--- src/rtl/stage0_fetch_sequencer.sv ---
// Stage-0 fetch sequencer: assembles 32-bit instructions from four byte reads,
// presents them with valid/ready, and handles jump redirects and a halt opcode.
module stage0_fetch_sequencer #(
  parameter int                  PC_WIDTH = 8,
  parameter logic [PC_WIDTH-1:0] RESET_PC = '0,
  parameter logic [7:0]          HALT_OP  = 8'hFF
) (
  input  logic                clk,
  input  logic                reset,
  output logic [PC_WIDTH-1:0] mem_addr,
  output logic                mem_rd,
  input  logic [7:0]          mem_data,
  input  logic                mem_ack,
  output logic [31:0]         full_ins,
  output logic [PC_WIDTH-1:0] ins_pc,
  output logic                ins_valid,
  input  logic                ins_ready,
  input  logic                jmp_valid,
  input  logic [PC_WIDTH-1:0] jmp_addr,
  output logic                halted
);

  typedef enum logic [1:0] {
    S_IDLE,
    S_FETCH,
    S_HOLD,
    S_HALTED
  } state_t;

  state_t              r_state;
  state_t              w_state_next;
  logic [PC_WIDTH-1:0] r_pc;
  logic [PC_WIDTH-1:0] w_pc_next;
  logic [1:0]          r_byte_idx;
  logic [1:0]          w_byte_idx_next;
  logic [31:0]         r_full_ins;
  logic [31:0]         w_full_ins_next;
  logic [PC_WIDTH-1:0] r_ins_pc;
  logic [PC_WIDTH-1:0] w_ins_pc_next;
  logic [PC_WIDTH-1:0] w_jmp_target;
  logic                w_unused_jmp_lsb;

  assign w_jmp_target     = {jmp_addr[PC_WIDTH-1:2], 2'b00};
  assign w_unused_jmp_lsb = ^jmp_addr[1:0];

  always_ff @(posedge clk or posedge reset) begin
    if (reset) begin
      r_state    <= S_IDLE;
      r_pc       <= RESET_PC;
      r_byte_idx <= 2'd0;
      r_full_ins <= 32'd0;
      r_ins_pc   <= RESET_PC;
    end else begin
      r_state    <= w_state_next;
      r_pc       <= w_pc_next;
      r_byte_idx <= w_byte_idx_next;
      r_full_ins <= w_full_ins_next;
      r_ins_pc   <= w_ins_pc_next;
    end
  end

  always_comb begin
    w_state_next    = r_state;
    w_pc_next       = r_pc;
    w_byte_idx_next = r_byte_idx;
    w_full_ins_next = r_full_ins;
    w_ins_pc_next   = r_ins_pc;

    case (r_state)
      S_IDLE: begin
        w_state_next = S_FETCH;
      end
      S_FETCH: begin
        if (mem_ack) begin
          w_full_ins_next[8*r_byte_idx +: 8] = mem_data;
          w_byte_idx_next = r_byte_idx + 2'd1;
          if (r_byte_idx == 2'd3) begin
            w_ins_pc_next = r_pc;
            w_state_next  = S_HOLD;
          end
        end
      end
      S_HOLD: begin
        if (ins_ready) begin
          w_pc_next    = r_pc + PC_WIDTH'(4);
          w_state_next = (r_full_ins[31:24] == HALT_OP) ? S_HALTED : S_FETCH;
        end
      end
      default: begin
        w_state_next = S_HALTED;
      end
    endcase

    // A redirect overrides everything: partial fetch, same-cycle ack, pc+4 and halt.
    if (jmp_valid) begin
      w_pc_next       = w_jmp_target;
      w_byte_idx_next = 2'd0;
      w_full_ins_next = r_full_ins;
      w_ins_pc_next   = r_ins_pc;
      w_state_next    = S_FETCH;
    end
  end

  assign mem_addr  = r_pc + PC_WIDTH'(r_byte_idx);
  assign mem_rd    = (r_state == S_FETCH);
  assign ins_valid = (r_state == S_HOLD);
  assign halted    = (r_state == S_HALTED);
  assign full_ins  = r_full_ins;
  assign ins_pc    = r_ins_pc;

endmodule
--- config.mk ---
export PLATFORM = asap7
export DESIGN_NAME = stage0_fetch_sequencer
export DESIGN_NICKNAME = d
export VERILOG_FILES = /design/src/rtl/stage0_fetch_sequencer.sv
export SDC_FILE = /design/constraint.sdc
export NUM_CORES = 1
export LEC_CHECK = 0
export ABC_AREA = 1
export BUFFER_PORTS_ARGS = -buffer_cell BUFx2_ASAP7_75t_R
export CORE_UTILIZATION = 56
export CORNER = WC
export CTS_BUF_LIST = BUFx4_ASAP7_75t_R BUFx8_ASAP7_75t_R
export CTS_CLUSTER_SIZE = 24
export DETAILED_ROUTE_END_ITERATION = 10
export PLACE_DENSITY = 0.83
export SYNTH_ARGS = -nofsm -noshare
export SYNTH_HDL_FRONTEND = slang
export SYNTH_SLANG_ARGS = --single-unit
export TNS_END_PERCENT = 50
--- constraint.sdc ---
# times in ps, capacitances in fF
create_clock -name clk -period 480 [get_ports clk]
set_input_delay 48 -clock clk [delete_from_list [all_inputs] [get_ports clk]]
set_output_delay 48 -clock clk [all_outputs]
set_load 10 [all_outputs]
Word level (Yosys, flattened, before mapping)
Index checks and enable logic that the tools add are counted.

$add $sub $neg: 4. Equality and inequality tests: 8. Shift operators: 2. Mux-type cells: 13. Bitwise operators: 1. Reductions and logical operators: 10.

Operators by type and width (count): 5-bit negator with 34-bit output (1); 8-bit by 34-bit variable shift with 32-bit output, first input constant (1); 8-bit by 34-bit indexed part select with 32-bit output (1); 32-bit bitwise mux (1); 8-bit two-way mux (3); 2-bit two-way mux (8); 3-bit by 1-bit != test with 1-bit output, second input constant (3); 8-bit by 2-bit adder with 8-bit output (1); 8-bit by 3-bit adder with 8-bit output, second input constant (1); 8-bit equality test, second input constant (1); 2-bit nonzero test (4); 2-bit equality test, second input constant (3); 2-bit one-hot mux with 3 select lines (1); 3-bit AND reduction (2); 2-bit AND reduction (2); 4-bit AND reduction (1); 2-bit by 1-bit adder with 2-bit output, second input constant (1); 2-bit by 1-bit equality test with 1-bit output, second input constant (1); 2-bit logical NOT (1); 1-bit NOT (1).

Flip-flop bits (word level): 52. Input port bits: 21. Output and inout bits: 51. Word-level logic and storage cells: 43.

Longest topological paths before layout
Gate-level depths: netlist of run 1.

Depth after elaboration: 5. Depth in mapped cells: 7. Mapped depth without buffers: 7.

Worst setup path after synthesis of run 1
OpenSTA, ideal clock, no wires.

Kind: flip-flop to flip-flop. From: reg r_state[0]. To: reg r_pc[5]. Library setup time: 37.5 ps. Arrival: 366.0 ps. Data required time: 442.5 ps. Setup slack: 76.5 ps. Cell stages (with the launch flop): 7. Buffers on the path: 0. Clock period less this slack: 403.5 ps. Path through: DFFASRHQNx1 INVx2 NOR2x1 AO21x1 INVx1 NAND2x1 OAI21x1.

Longest elaborated chain between the ends: 3.

Ends and longest elaborated chain: start, declared (line 30) `state_t r_state;`; start signal, assigned (line 54) `r_state <= w_state_next;`; 2-bit equality test; named net ins_valid (line 16) `output logic ins_valid,`; 2-bit nonzero test (no source line); 2-bit AND reduction (no source line); end signal, assigned (line 55) `r_pc <= w_pc_next;`; end, declared (line 32) `logic [PC_WIDTH-1:0] r_pc;`.

The timed path passes the listed nets, and every way through them passes these cells. A chain may end at the register's enable or synchronous reset.

Worst setup path after layout of run 1
From: reg r_state[0]. To: reg r_full_ins[27] (netlist: full_ins[27]).

Longest elaborated chain between the ends: 2.

Ends and longest elaborated chain: 2-bit by 1-bit equality test with 1-bit output (line 69) `case (r_state)`; 3-bit AND reduction (no source line); end signal, assigned (line 57) `r_full_ins <= w_full_ins_next;`; end, declared (line 36) `logic [31:0] r_full_ins;`.

No other way between the ends.

==> flow_summary.yaml, run 1 <==
outcome:
  status: "complete, no violations"
sta:
  drv_slew: 0
  timing.fmax_mhz: 2240
  hold_violations: 0
  setup_violations: 0
  slew_headroom_pct: 38.1
  fin_skew_ps: 5.49
  rsz0062_at_grt: "no"
  fin_crit_ps: 447
  fin_tns_setup_ps: 0
  fin_crit_sh_pct: 93.0
  tightestPinTransition_ps: 198
place:
  dp_hpwl_um: 582
  place_inst: 447
  gp_congestion: 0.554
  dpl_cell_area_sq_um: 46.6
  portBuffers: 67
worst_setup_path:
  critical_path_arrival_ps: 503
  crit_path_end_kind: "register"
  critPathSlowestCell: "DFFASRHQNx1"
  startpoint_type: "register"
  path_class: "register to register"
  worstPathCellList: "INVx2, NAND2x2, NOR2x2, BUFx2, INVx2, OR3x1, NAND2x1"
  critPathMaxStageDelay_ps: 121
  cp.required_ps: 536
  critical-path-top-cell-by-count: "INVx2"
  critPathMaxFanout: 15
power_and_ir_drop:
  peakVddDrop_v: 0.00283
  p_switching_mw: 0.252
  switching_share_pct: 52.5
  p_int_mw: 0.228
  combinationalPowerShare_pct: 57.5
  p_per_area_nw_per_um2: 10000
  clkPwrFrac_pct: 11.5
  p_leak_nw: 420
  pwr-share-seq_pct: 31.0
synthesis:
  postSynthCellCount: 283
  yosysTopAreaCell: "DFFASRHQNx1"
  synth_comb_area_leader: "compound AO/OA/AOI/OAI gates"
  synth-simple-area-share_pct: 17.2
  synth_area_per_cell_sq_um: 0.137
  synth_cell_type_count: 26
  ys_ff_latch: 48
  synth-compound-area-share_pct: 25.2
  syn-cell-area_sq_um: 38.7
  yosys.area.top_type_share_pct: 47.1
  seq_area_frac_synth_pct: 47.1
  synth_adder_area_share_pct: 0
  synth_warnings: 1
  ys_top_cells_by_area: "DFFASRHQNx1, OAI21x1, INVx1"
  synth_xor_area_share_pct: 0
layout:
  insertedDiodeCount: 0
  drive_above_1_share_pct: 25.3
  ff_latch_area_sq_um: 18.2
  post-route-util_pct: 71.6
  fillers: 393
  nets: 420
  multiInputGateArea_sq_um: 16.4
  syn_to_final_growth_pct: 23.9
  final_cell_area_sq_um: 47.9
  finalNonFillerCells: 460
die:
  io-pin-count: 72
  initial_core_util_pct: 57.8
  core_sq_um: 66.9
  die-area_sq_um: 106
  fp.dieW_um: 10.3
  std_cell_rows: 30
  die_y_um: 10.3
global_routing:
  grt_pass1_vias: 2677
  grt_usage_pct: 8.92
  grt-ovfl-total: 0
  grt_pass1_wl_mm: 1.25
  grt_max_degree: 31
route:
  dr.pass1.iters: 5
  m2_length_um: 260
  antenna_left: 0
  finalWirelength_um: 757
  vias: 2827
  drc: 0
  wl_per_cell_um: 1.65
  vias_per_cell: 6.15
  wl_m4_um: 85
  wl_m3_um: 381
  drt-initial-drc-count: 50
clock_network:
  cts_tree: "built"
  h-tree-depth: 2
  clk_latency_ps: 83
  cts.sinks: 48
  clockBufferDepth: 2
  cts_root_buf: "BUFx4"
  cts_buffers: 5
  clk_pin_slew_worst_paths_ps: 41
  post_cts_resized: 0
job:
  drv_cap: 0
min_path:
  holdCritPathClass: "input port to asynchronous set/reset pin"
power by group through the flow:
stage / sequential [mW] / combinational [mW] / clock [mW]
detailed placement: 0.152 / 0.277 / 0
global route: 0.151 / 0.286 / 0.0582
CTS: 0.149 / 0.278 / 0.0556
floorplan: 0.149 / 0.232 / 0
global placement: 0.151 / 0.274 / 0
finish: 0.149 / 0.276 / 0.0554
area by class of cell:
| class | instances | share of cell area (%) |
|---|---|---|
| Clock buffer | 7 | 1.80 |
| Clock inverter | 1 | 0.152 |
| Inverter | 65 | 6.18 |
| Multi-Input combinational cell | 154 | 34.1 |
| Sequential cell | 48 | 38.0 |
| Tap cell | 60 | 3.65 |
| Tie cell | 50 | 4.56 |
| Timing Repair Buffer | 75 | 11.5 |
through the flow:
step                      hold WS [ps]  worst slack (ps)  power, mW
final                             5.07              33.4      0.481
after detailed placement          87.4              38.8      0.429
after global routing              7.23              17.3      0.495
after global placement            86.6              46.3      0.425
after floorplan                   58.8              76.5      0.381
after CTS                         7.73              36.5      0.483
synthesized netlist by cell type (all sizes together):
library cell   n
OAI21         57
NAND2         29
BUF           14
AOI21          6
OA21           2
OR2            1
AND3           2
AND2           1
NOR3           1
AOI22          2
DFFASRHQN     48
TIELO          1
AO21          20
AO22           1
INV           65
OR3           14
OR4            2
TIEHI          1
NOR2          12
NAND3          4
what timing repair did:
action                    4_1_cts  5_1_grt
hold buffers                    5        0
hold endpoints to repair        5        0
setup buffers                   0        0
registers in the layout, summed over array words and instances, names as in the netlist:
register / count
r_byte_idx: 2
r_state: 2
ins_pc: 6
full_ins: 32
r_pc: 6
critical path: cells and delay by family, from the launching register on:
kind | cells | cell delay [ps]
buf+inv | 3 | 160
flops | 1 | 121
simple gates | 4 | 133
layout by cell type (no fill, tap or decap), drive strengths merged:
master and n:
OR3 14, AND2 1, NAND3 4, INV 66
TIELO 2, AO22 1, TIEHI 48, NOR2 12
AND3 2, AOI21 6, AOI22 2, NAND2 29
OAI21 57, OR4 2, OR2 1, OA21 2
BUF 82, NOR3 1, AO21 20, DFFASRHQN 48
logic make-up (layout without fill, tap and decap cells):
logic type / count (synthesis) / in the layout
compound gates: 88 / 88
simple gates: 66 / 66
other cells: 2 / 50
buf+inv: 79 / 148
flops: 48 / 48
final timing paths:
check / from / to / slack, ps / cells past startpoint
hold / removal: reset / full_ins[15]$_DFFE_PP0P_ / 5 / 2
min in group clk: mem_data[5] / full_ins[5]$_DFFE_PP0P_ / 7 / 3
setup reg to reg: r_state[0]$_DFFE_PP0P_ / full_ins[27]$_DFFE_PP0P_ / 33 / 7
max in group asynchronous: reset / r_pc[3]$_DFFE_PP0P_ / 331 / 3
setup / recovery: r_state[0]$_DFFE_PP0P_ / full_ins[27]$_DFFE_PP0P_ / 33 / 7
hold reg to reg: full_ins[5]$_DFFE_PP0P_ / full_ins[5]$_DFFE_PP0P_ / 94 / 3
routing by layer:
metal  part of all wire [%]  vias up  GRT usage [%]
M2                       34     1524           19.4
M4                       11       39           3.14
M6                        0        0              0
M3                       50      199           18.1
M1                        -     1065              -
M5                      4.0        0           2.96
M7                        0        -              0
Power figures use the tool's default switching activity.
==> run 2: changes to the inputs <==
- CORE_MARGIN: unset -> 2
==> flow_summary.yaml, run 2 (synthesized netlist as in run 1, its figures left out) <==
sta:
  fin_tns_setup_ps: 0
  rsz0062_at_grt: "no"
  holdWs_ps: 7.81
  timing.fmax_mhz: 2310
  drv_slew: 0
  slew_headroom_pct: 33.0
  fin_skew_ps: 5.70
  timing.final.ws_setup_ps: 47.4
  fin_crit_sh_pct: 90.1
  tightestPinTransition_ps: 214
  fin_crit_ps: 433
  setup_violations: 0
  hold_violations: 0
die:
  die-area_sq_um: 152
  std_cell_rows: 30
  fp.dieW_um: 12.3
  die_y_um: 12.3
  io-pin-count: 72
  core_sq_um: 66.5
  initial_core_util_pct: 58.2
worst_setup_path:
  startpoint_type: "register"
  crit_family: "simple AND/OR/NAND/NOR gates"
  path_class: "register to register"
  critical_path_arrival_ps: 481
  critical_path_buf_inv_count: 1
  path_depth: 6
  critPathMaxFanout: 16
  worstPathCellList: "NAND2x2, NOR2x2, NAND2x2, BUFx3, OAI21x1, OAI21x1"
  crit_path_end_kind: "register"
  reg2regPathDepth: 6
  critPathMaxStageDelay_ps: 132
  cp.required_ps: 528
  critPathSlowestCell: "DFFASRHQNx1"
route:
  m2_length_um: 270
  dr.pass1.iters: 3
  wl_per_cell_um: 1.79
  vias: 2783
  vias_per_cell: 6.06
  drc: 0
  wl_m3_um: 415
  antenna_left: 0
  wl_m4_um: 107
  drt-initial-drc-count: 139
  finalWirelength_um: 823
power_and_ir_drop:
  p_leak_nw: 415
  peakVddDrop_v: 0.00299
  p_per_area_nw_per_um2: 9900
global_routing:
  grtUsagem4_pct: 3.17
  grt_util_m2_pct: 14.9
  use_m3_pct: 13.7
  grt-busiest-layer: "M2"
  grt_usage_pct: 6.84
  grt_max_degree: 33
  grt_pass1_vias: 2635
  grt-ovfl-total: 0
  grt_pass1_wl_mm: 1.35
clock_network:
  cts_setup_buffers: 0
  clk_pin_slew_worst_paths_ps: 39
  clockBufferDepth: 2
  cts_root_buf: "BUFx4"
  cts_tree: "built"
  cts_buffers: 5
  post_cts_resized: 0
  h-tree-depth: 2
  cts.sinks: 48
  clk_latency_ps: 82
  postCtsHoldBufs: 5
min_path:
  holdCritPathClass: "input port to register"
  hold-path-cell-count: 3
layout:
  nets: 420
  final_common_cell: "BUFx2"
  fillers: 356
  drive_above_1_share_pct: 25.1
  largest_reg_flops: 32
  finalNonFillerCells: 459
  insertedDiodeCount: 0
  ff_latch_area_sq_um: 18.2
  multiInputGateArea_sq_um: 16.4
  syn_to_final_growth_pct: 23.2
  most-common-layout-cells: "BUFx2, INVx1, OAI21x1"
place:
  place_inst: 447
  gp_congestion: 0.543
  portBuffers: 67
  dp_hpwl_um: 660
  dp_slack_ps: 53.2
outcome:
  status: "complete, no violations"
job:
  drv_cap: 0
==> run 2: changes by cell type in the layout (fill, tap and decap cells not counted), sizes merged <==
| cell | before | now |
|---|---|---|
| BUF | 82 | 81 |
==> run 2: routing by layer <==
metal  up-vias  share of wire [%]
M4          34                 13
M2        1480                 33
M6           0                  0
M3         205                 50
M7           -                  0
M1        1064                  -
M5           0                3.5
==> run 2: path summary, 6_finish.rpt <==
kind                                               start                       end  slack (ps)
worst max register to register    r_state[1]$_DFFE_PP0P_  full_ins[22]$_DFFE_PP0P_          47
worst min register to register  full_ins[12]$_DFFE_PP0P_  full_ins[12]$_DFFE_PP0P_          94
worst max-delay path              r_state[1]$_DFFE_PP0P_  full_ins[22]$_DFFE_PP0P_          47
min in group asynchronous                          reset  full_ins[10]$_DFFE_PP0P_          13
max in group asynchronous                          reset   full_ins[3]$_DFFE_PP0P_         318
worst min-delay path                         mem_data[7]  full_ins[23]$_DFFE_PP0P_           8
==> run 2: stage by stage <==
step,cell area [sq um],utilization [%],power (mW)
after floorplan,40.8,-,0.381
after global placement,46.6,70.1,0.427
after detailed placement,46.6,70.1,0.431
after CTS,47.6,71.7,0.475
after global routing,47.6,71.7,0.488
final,47.6,71.7,0.472
==> run 2: final cells by class <==
class                      instances  share of cell area, %
sequential                        48                   38.2
multi-input combinational        154                   34.3
timing repair buffer              75                   11.6
inverter                          65                   6.21
tie                               50                   4.59
tap                               60                   3.67
clock buffer                       6                   1.29
clock inverter                     1                  0.122
==> run 2: worst min-delay path, stage by stage <==
cell,delay (ps)
BUFx2,23
INVx1,29
OAI21x1,18
==> run 2: power by group <==
part           internal [mW]  switching, mW  total [mW]  leakage [nW]
registers              0.132         0.0163       0.149           118
clock network         0.0181         0.0269      0.0451          10.6
logic                 0.0694          0.208       0.278           286
==> run 3: changes to the inputs <==
- CORE_UTILIZATION: 56 -> 31
- PLACE_DENSITY: 0.83 -> 0.64
==> flow_summary.yaml, run 3 (synthesized netlist as in run 1, its figures left out) <==
global_routing:
  grt_max_degree: 28
  grt_usage_pct: 4.72
  grt_pass1_vias: 2584
  grt_pass1_wl_mm: 1.39
  grt-ovfl-total: 0
power_and_ir_drop:
  total_power_mw: 0.476
  p_leak_nw: 418
  p_per_area_nw_per_um2: 9840
  peakVddDrop_v: 0.00493
layout:
  final_cell_area_sq_um: 48.4
  insertedDiodeCount: 0
  largest_reg_flops: 32
  nets: 420
  final_common_cell: "BUFx2"
  syn_to_final_growth_pct: 25.1
  fillers: 613
  drive_above_1_share_pct: 25.3
  most-common-layout-cells: "BUFx2, INVx1, OAI21x1"
place:
  dpl_cell_area_sq_um: 47.2
  gp_congestion: 0.533
  portBuffers: 67
  dp_hpwl_um: 705
sta:
  rsz0062_at_grt: "no"
  slew_headroom_pct: 41.6
  hold_violations: 2
  drv_slew: 0
  fin_skew_ps: 5.90
  fin_crit_ps: 424
  fin_tns_setup_ps: 0
  setup_violations: 0
  timing.fmax_mhz: 2360
  holdWs_ps: -1.59
  fin_crit_sh_pct: 88.3
  tightestPinTransition_ps: 187
clock_network:
  h-tree-depth: 2
  clockBufferDepth: 2
  clk_pin_slew_worst_paths_ps: 43
  cts_buffers: 5
  cts_setup_buffers: 0
  cts.sinks: 48
  cts_tree: "built"
  post_cts_resized: 0
  clk_latency_ps: 85
  cts_root_buf: "BUFx4"
die:
  std_cell_rows: 40
  die-area_sq_um: 230
  die_y_um: 15.2
  fp.dieW_um: 15.2
  io-pin-count: 72
  initial_core_util_pct: 32.3
  core_sq_um: 120
worst_setup_path:
  startpoint_type: "register"
  reg2regPathDepth: 6
  crit_path_end_kind: "register"
  critPathMaxFanout: 19
  cp.required_ps: 535
  critical_path_arrival_ps: 479
  path_class: "register to register"
route:
  drc: 0
  vias: 2852
  dr.pass1.iters: 2
  wl_per_cell_um: 1.88
  finalWirelength_um: 903
  drt-initial-drc-count: 50
  antenna_left: 0
  vias_per_cell: 5.94
min_path:
  holdCritPathClass: "input port to asynchronous set/reset pin"
outcome:
  violations: "hold timing"
  status: "finished, violations left"
job:
  drv_cap: 0
## run 3: changes by cell type in the layout (fill, tap and decap cells not counted)
cell,before,now
INVx2,7,6
BUFx6f,0,1
INVx5,0,2
BUFx5,1,0
BUFx4,6,5
INVx3,1,2
## run 3: through the flow
step	util [%]	cells	setup WS, ps	hold WS, ps
2_1_floorplan	-	331	76.5	58.8
3_3_place_gp	39.5	467	67.4	87.1
3_5_place_dp	39.5	467	65.8	88.0
4_1_cts	40.5	480	58.2	1.34
5_1_grt	40.5	480	42.9	1.90
6_report	40.5	480	56.2	-1.59
## run 3: critical path, stage by stage (launching register included)
cell and delay, ps:
DFFASRHQNx1 135, NAND2x2 53, NOR2x2 41, NAND2x2 57
BUFx6f 60, OAI21x1 26, OAI21x1 17
## run 3: cell type report
type	count	area (sq um)	area share, %
flip-flops and latches	48	18.2	37.6
clock inverters	3	0.277	0.573
clock buffers	5	0.510	1.05
tie cells	50	2.19	4.52
well taps	80	2.33	4.82
repair buffers	75	5.55	11.5
inverters	65	2.96	6.12
multi-input cells	154	16.4	33.8
## run 3: power by group
part | switching (mW) | internal, mW | total (mW) | leakage (nW)
Sequential | 0.0163 | 0.132 | 0.149 | 118
Clock | 0.0323 | 0.0177 | 0.0500 | 12.8
Combinational | 0.208 | 0.0696 | 0.278 | 287
Total | 0.256 | 0.219 | 0.476 | 418
## run 3: final timing paths
path | startpoint | to | slack [ps]
worst max-delay path | r_state[1]$_DFFE_PP0P_ | full_ins[4]$_DFFE_PP0P_ | 56
worst min-delay path | reset | r_pc[6]$_DFFE_PP0P_ | -2
worst max register to register | r_state[1]$_DFFE_PP0P_ | full_ins[4]$_DFFE_PP0P_ | 56
worst min register to register | full_ins[7]$_DFFE_PP0P_ | full_ins[7]$_DFFE_PP0P_ | 94
max in group asynchronous | reset | full_ins[16]$_DFFE_PP0P_ | 332
min in group clk | mem_data[7] | full_ins[7]$_DFFE_PP0P_ | 5
## run 3: per-layer routing
layer / vias up / GRT usage (%) / routed length [um]
M1: 1065 / - / -
M2: 1576 / 11.1 / 364
M3: 186 / 8.64 / 399
M6: 0 / 0 / 0
M5: 0 / 0.926 / 19
M7: - / 0 / 0
M4: 25 / 2.46 / 120
## run 3: repair_timing
| action | in CTS | in global routing |
|---|---|---|
| endpoints found under the hold margin | 5 | 0 |
| hold buffers | 5 | 0 |
| endpoints found under the setup margin | 0 | 0 |
